`src/rtl/gps_srq_sched.sv`:
```
// Service-request scheduler for the GPS channel bank: collects channel epoch and
// host requests, grants one requester per service cycle and packs serial IQ into 16-bit words.
module gps_srq_sched #(
    parameter int GPS_CHANS  = 12,
    parameter int SHIFT_BITS = 96
) (
    input  logic                 clk,
    input  logic                 rst,
    input  logic [GPS_CHANS-1:0] chan_srq,
    input  logic                 host_srq,
    input  logic [GPS_CHANS-1:0] chan_mask,
    input  logic                 start,
    input  logic [GPS_CHANS-1:0] chan_sout,
    output logic [GPS_CHANS-1:0] chan_shift,
    output logic                 busy,
    output logic [3:0]           grant_chan,
    output logic                 grant_host,
    output logic                 no_srq,
    output logic [15:0]          word,
    output logic                 word_valid,
    output logic                 done,
    output logic [GPS_CHANS-1:0] pending,
    output logic [GPS_CHANS-1:0] overrun
);

    localparam int CNT_W = $clog2(SHIFT_BITS + 1);
    localparam logic [GPS_CHANS-1:0] CHAN_ONE = GPS_CHANS'(1);

    typedef enum logic [1:0] {
        IDLE,
        ARB,
        SHIFT,
        DONE
    } state_t;

    state_t               state_q, state_d;
    logic [GPS_CHANS-1:0] pending_q;
    logic [GPS_CHANS-1:0] overrun_q;
    logic [3:0]           last_grant_q;
    logic [3:0]           grant_chan_q;
    logic                 grant_host_q;
    logic [CNT_W-1:0]     bit_cnt_q;
    logic [14:0]          sr_q;
    logic [15:0]          word_q;
    logic                 word_valid_q;
    logic                 no_srq_q;

    logic                 arb_found;
    logic [3:0]           arb_idx;
    logic [4:0]           cand;
    logic [GPS_CHANS-1:0] set_req;
    logic [GPS_CHANS-1:0] clr;
    logic                 sout_bit;
    logic                 word_end;
    logic                 any_req;

    assign set_req  = chan_srq & chan_mask;
    assign clr      = (state_q == ARB && arb_found) ? (CHAN_ONE << arb_idx) : '0;
    assign sout_bit = chan_sout[grant_chan_q];
    // The counter runs SHIFT_BITS..1, so a value of 1 mod 16 marks the 16th bit of a word.
    assign word_end = (bit_cnt_q[3:0] == 4'd1);
    assign any_req  = (|pending_q) | host_srq;

    // Round-robin search starting just after the last granted channel.
    always_comb begin
        // NOTE: every variable gets a default before any branch so no latch is inferred.
        arb_found = 1'b0;
        arb_idx   = '0;
        cand      = '0;
        for (int k = 1; k <= GPS_CHANS; k++) begin
            cand = {1'b0, last_grant_q} + 5'(k);
            if (cand >= 5'(GPS_CHANS)) begin
                cand = cand - 5'(GPS_CHANS);
            end
            if (!arb_found && pending_q[cand[3:0]]) begin
                arb_found = 1'b1;
                arb_idx   = cand[3:0];
            end
        end
    end

    always_comb begin
        state_d = state_q;
        case (state_q)
            IDLE:    if (start && any_req) state_d = ARB;
            ARB:     state_d = arb_found ? SHIFT : DONE;
            SHIFT:   if (bit_cnt_q == CNT_W'(1)) state_d = DONE;
            DONE:    state_d = IDLE;
            default: state_d = IDLE;
        endcase
    end

    always_ff @(posedge clk) begin
        if (rst) begin
            state_q      <= IDLE;
            pending_q    <= '0;
            overrun_q    <= '0;
            last_grant_q <= 4'(GPS_CHANS - 1);
            grant_chan_q <= '0;
            grant_host_q <= 1'b0;
            bit_cnt_q    <= '0;
            sr_q         <= '0;
            word_q       <= '0;
            word_valid_q <= 1'b0;
            no_srq_q     <= 1'b0;
        end else begin
            // NOTE: sequential state uses non-blocking assignments so every register
            // samples the pre-edge values, independent of statement order.
            state_q      <= state_d;
            pending_q    <= (pending_q & ~clr) | set_req;
            overrun_q    <= overrun_q | (set_req & pending_q & ~clr);
            no_srq_q     <= (state_q == IDLE) && start && !any_req;
            word_valid_q <= 1'b0;
            case (state_q)
                ARB: begin
                    bit_cnt_q <= CNT_W'(SHIFT_BITS);
                    if (arb_found) begin
                        grant_chan_q <= arb_idx;
                        last_grant_q <= arb_idx;
                    end else if (host_srq) begin
                        grant_host_q <= 1'b1;
                        grant_chan_q <= '0;
                    end
                end
                SHIFT: begin
                    sr_q      <= {sr_q[13:0], sout_bit};
                    bit_cnt_q <= bit_cnt_q - CNT_W'(1);
                    if (word_end) begin
                        word_q       <= {sr_q, sout_bit};
                        word_valid_q <= 1'b1;
                    end
                end
                DONE:    grant_host_q <= 1'b0;
                default: ;
            endcase
        end
    end

    assign chan_shift = (state_q == SHIFT) ? (CHAN_ONE << grant_chan_q) : '0;
    assign busy       = (state_q != IDLE);
    assign done       = (state_q == DONE);
    assign grant_chan = grant_chan_q;
    assign grant_host = grant_host_q;
    assign no_srq     = no_srq_q;
    assign word       = word_q;
    assign word_valid = word_valid_q;
    assign pending    = pending_q;
    assign overrun    = overrun_q;

endmodule
```
`config.mk`:
```
export PLATFORM = asap7
export DESIGN_NAME = gps_srq_sched
export DESIGN_NICKNAME = d
export VERILOG_FILES = /design/src/rtl/gps_srq_sched.sv
export SDC_FILE = /design/constraint.sdc
export NUM_CORES = 1
export LEC_CHECK = 0
export BUFFER_PORTS_ARGS = -buffer_cell BUFx2_ASAP7_75t_R
export CORE_MARGIN = 1.5
export CORE_UTILIZATION = 59
export CORNER = TC
export DETAILED_ROUTE_END_ITERATION = 10
export PLACE_DENSITY = 0.83
export SLEW_MARGIN = 5
export SYNTH_ARGS = -nofsm -noshare
export SYNTH_HDL_FRONTEND = slang
export SYNTH_SLANG_ARGS = --single-unit
```
`constraint.sdc`:
```
# times in ps, capacitances in fF
create_clock -name clk -period 610 [get_ports clk]
set_input_delay 91.5 -clock clk [delete_from_list [all_inputs] [get_ports clk]]
set_output_delay 91.5 -clock clk [all_outputs]
set_load 1 [all_outputs]
```
==> results.txt <==
- Counting flops and latches in the post-synthesis netlist gives 75.
- Cell-by-cell trace of the critical path: BUFx10, OR2x2, OR3x1, AOI22x1, OR4x1, OR4x2, OR5x1, AND5x1, OA21x2, OR4x1, OR3x1, AO32x1
- In this run the most critical hold path is launched from chan_mask[8].
* Nature of the critical path startpoint: flip-flop
- Of the cells placed in the final design, the portion with a size suffix greater than 1 is 0.380.
* End of the worst hold path: pending[8]
* Maximum operating frequency: ~1.7 GHz
* Sequential area share after synthesis: 0.249
- Clock insertion delay at the later pin of the skew report: approximately 64 ps
- Hold Path Stages: 3
- Critical-path top delay cell: DFFHQNx1
* Final Critical Period: 591 ps
- Core area: approximately 140 sq um
* Final setup TNS: 0 ps
- For this run the aggregate overflow at the end of global routing stands at 0.
* Worst R2R End: pending[1]
- Placer Congestion: approximately 0.66
- Number of core rows: 44
- The initial utilization of the core area, before any placement, comes to 0.607.
* Fin nets: approximately 840
* Cell count after synthesis: 733
- approximately 100 I/O pins were placed.
- Post-synthesis average cell area: roughly 0.12 sq um
- Run status: finished, final reports clean
- After detailed routing, the average wire length per cell comes to approximately 2.5 microns.
* Worst-case vdd ir drop: around 3000 uV
- Clk root buf: BUFx4
- Leakage Power: slightly below 90 nW
- Clock-pin transition on the worst setup and hold timing paths: approximately 26 ps
* M2 routed wirelength after detailed routing: about 760 microns
- Area added between synthesis and finish: 9.25%
- Before antenna repair, the detailed router went through 4 iterations.
* Routed Antenna Nets: 0
- Worst setup skew after layout: 4.37 ps
* Worst endpoint required time: around 670 ps
- In the synthesized netlist the async set-or-reset flop fraction comes to 0.
* Number of nets produced by synthesis: just under 800
* TritonCTS clock tree: done
- The via count of the first global-routing pass was 6576.
* H-tree depth: 3
- Setup slack on the worst reg-to-reg path comes out at 19 ps.
* CP arrival: roughly 650 ps
- The final layout contains routed wiring with a total length of ~2200 microns.
* Type of element capturing the critical path: flip-flop
- The die covers about 230 sq um.
- The cell area that synthesis handed to floorplanning was 87.7 sq um.
- Summing all non-filler instances in the final layout gives an area of roughly 96 sq um.
- Final cycle utilization of the critical path: 0.969
- The worst register-to-register path begins at last_grant_q[0].
- Slew margin rel.: 0.534
* Number of buffers created by CTS: 9
- By startpoint and endpoint, the worst setup path is classified as flip-flop to flip-flop.
* Via count: roughly 7700
* Worst-Margin Slew: 149 ps
- In the global route stage, overall resource usage came out at 0.109.
- Setup violations remaining at the end of the flow were counted as 0.
- Max-cap violations in this run came to 0.
* Number of input and output port buffers inserted: 100
- The floorplan step set the die height to around 15 microns.
- For this run, the slowest stage of the critical path takes around 70 ps.
- Post-place instance area: slightly above 90 sq um
* Clock Tree Buf Depth: 2
- After detailed routing, the M4 layer carries about 340 microns of wire.
- Using the TritonRoute via totals, the vias-per-cell ratio works out to approximately 8.6.
- Antenna cells: 0
- The clock net in this run drives a total of 75 sinks.
- The first global-routing pass estimated 3330 microns of wire.
* Length in cells of the worst reg-to-reg path: 12
- Entering global routing, the biggest net connects 66 pins.
* DRC violation count after routing: 0
* Estimated wirelength of the detail-placed design: 1630 microns
* Count of pins over their slew limit: 0
- In this run the horizontal extent of the chip is roughly 15 microns.
- Routed length on M3: slightly above 1000 microns
- Setup repair after global routing missed its margin: no
- In this run the worst path has a maximum fanout of 44.
- Total of warnings raised by yosys: 1
* Number of distinct library cells after synthesis: 45
* Path category of the worst min-delay check: primary input to flip-flop
* Dominant synthesized flop cell: DFFHQNx1
- Dividing total power by cell area gives a power density of ~11000 nW/um^2.
- Final hold vios: 0
- In this run, the number of DRC markers left after iteration 0 of detailed routing was approximately 330.
==> power by group <==
| part | switching, mW | internal, mW | leakage (nW) |
|---|---|---|---|
| Combinational | 0.411 | 0.284 | 68.7 |
| Sequential | 0.0260 | 0.182 | 16.7 |
| Clock | 0.0569 | 0.0571 | 2.79 |
==> per-layer routing <==
| metal | share of wire | global-route usage | vias to the layer above |
|---|---|---|---|
| M4 | 0.16 | 0.0409 | 80 |
| M6 | 0 | 0 | 0 |
| M7 | 0 | 0 | - |
| M2 | 0.35 | 0.256 | 4036 |
| M1 | - | - | 2819 |
| M5 | 0.033 | 0.0224 | 0 |
| M3 | 0.46 | 0.211 | 738 |
==> kinds of logic (layout without fill, tap and decap cells) <==
kind of cell	after synthesis	count (layout)	share of synthesized area
simple gates	292	293	0.323
compound gates	217	217	0.306
buf+inv	140	206	0.105
flops	75	75	0.249
xor+xnor	9	9	0.0165
==> cells in the mapped netlist, types with 8 or more instances <==
library cell	instances	area [sq um]
AND2x2	34	2.97
AND3x1	31	2.71
AND4x1	26	2.65
AND5x1	10	1.17
AO21x1	48	4.20
AO221x1	8	1.17
AO32x1	17	1.98
AOI211x1	12	2.10
AOI21x1	8	0.933
BUFx2	43	3.13
BUFx3	8	0.700
DFFHQNx1	75	21.9
INVx1	73	3.19
NAND2x1	49	4.29
NOR2x1	23	2.01
NOR3x1	8	1.28
OA211x2	63	7.35
OA21x2	21	2.14
OR2x2	14	1.22
OR3x1	56	4.90
OR4x1	19	1.94
OR5x1	8	0.933
==> worst max path at each step <==
stage | startpoint | to | depth (start not counted)
global placement | last_grant_q[1] | pending[11] | 12
finish | last_grant_q[0] | pending[1] | 12
global route | last_grant_q[0] | pending[1] | 12
floorplan | last_grant_q[1] | pending[3] | 13
CTS | last_grant_q[1] | pending[11] | 12
detailed placement | last_grant_q[1] | pending[11] | 12
==> through the flow <==
| step | std cells | total power, mW | setup slack, ps | utilization | hold WS (ps) |
|---|---|---|---|---|---|
| 4_1_cts | 886 | 0.990 | 12.5 | 0.662 | 46.5 |
| 6_report | 888 | 1.02 | 19.0 | 0.664 | 47.6 |
| 3_3_place_gp | 870 | 0.872 | 28.8 | 0.645 | 51.9 |
| 5_1_grt | 888 | 1.04 | 15.7 | 0.664 | 45.1 |
| 3_5_place_dp | 870 | 0.880 | 17.7 | 0.645 | 52.5 |
| 2_1_floorplan | 733 | 0.826 | 87.3 | - | 50.5 |
==> repair_timing <==
item,4_1_cts,5_1_grt
hold buffers,0,0
hold endpoints to repair,0,0
resized for setup,0,4
endpoints found under the setup margin,0,22
setup buffers,0,1
==> registers in the layout (all words and copies together) (netlist names) <==
name and flops:
word_valid 1, word 16, grant_chan 4, state_q 2, overrun 12, no_srq 1, pending 12, last_grant_q 4
bit_cnt_q 7, sr_q 15, grant_host 1
==> cell type report <==
class                           count  area, sq um
Fill cell                         784         48.6
Sequential cell                    75         21.9
Inverter                           79         3.60
Timing Repair Buffer              111         8.66
Clock buffer                       12         1.68
Multi-Input combinational cell    519         56.8
Tap cell                           88         2.57
Clock inverter                      4        0.642
==> placed cells by master, fill, tap and decap left out, types with 4 or more instances in the layout <==
cell / Yosys / final
BUFx2: 43 / 100
DFFHQNx1: 75 / 74
INVx1: 73 / 73
OA211x2: 63 / 63
OR3x1: 56 / 56
NAND2x1: 49 / 49
AO21x1: 48 / 47
AND2x2: 34 / 34
AND3x1: 31 / 30
AND4x1: 26 / 26
NOR2x1: 23 / 23
OA21x2: 21 / 21
OR4x1: 19 / 20
AO32x1: 17 / 17
OR2x2: 14 / 14
AOI211x1: 12 / 12
AND5x1: 10 / 10
BUFx4: 0 / 9
AOI21x1: 8 / 8
AO221x1: 8 / 8
OR5x1: 8 / 8
NOR3x1: 8 / 8
AO211x2: 7 / 7
XNOR2x2: 7 / 7
NAND3x1: 7 / 7
OAI21x1: 7 / 7
BUFx3: 8 / 6
OA31x2: 5 / 5
OAI22x1: 5 / 5
INVx2: 5 / 4
OA22x2: 4 / 4
==> worst max-delay path, delay by kind of cell, from the launching register on <==
family | cells | cell delay, ps
simple gates | 8 | 376
compound gates | 3 | 81
buf+inv | 1 | 40
flops | 1 | 70
Power figures use the tool's default switching activity.
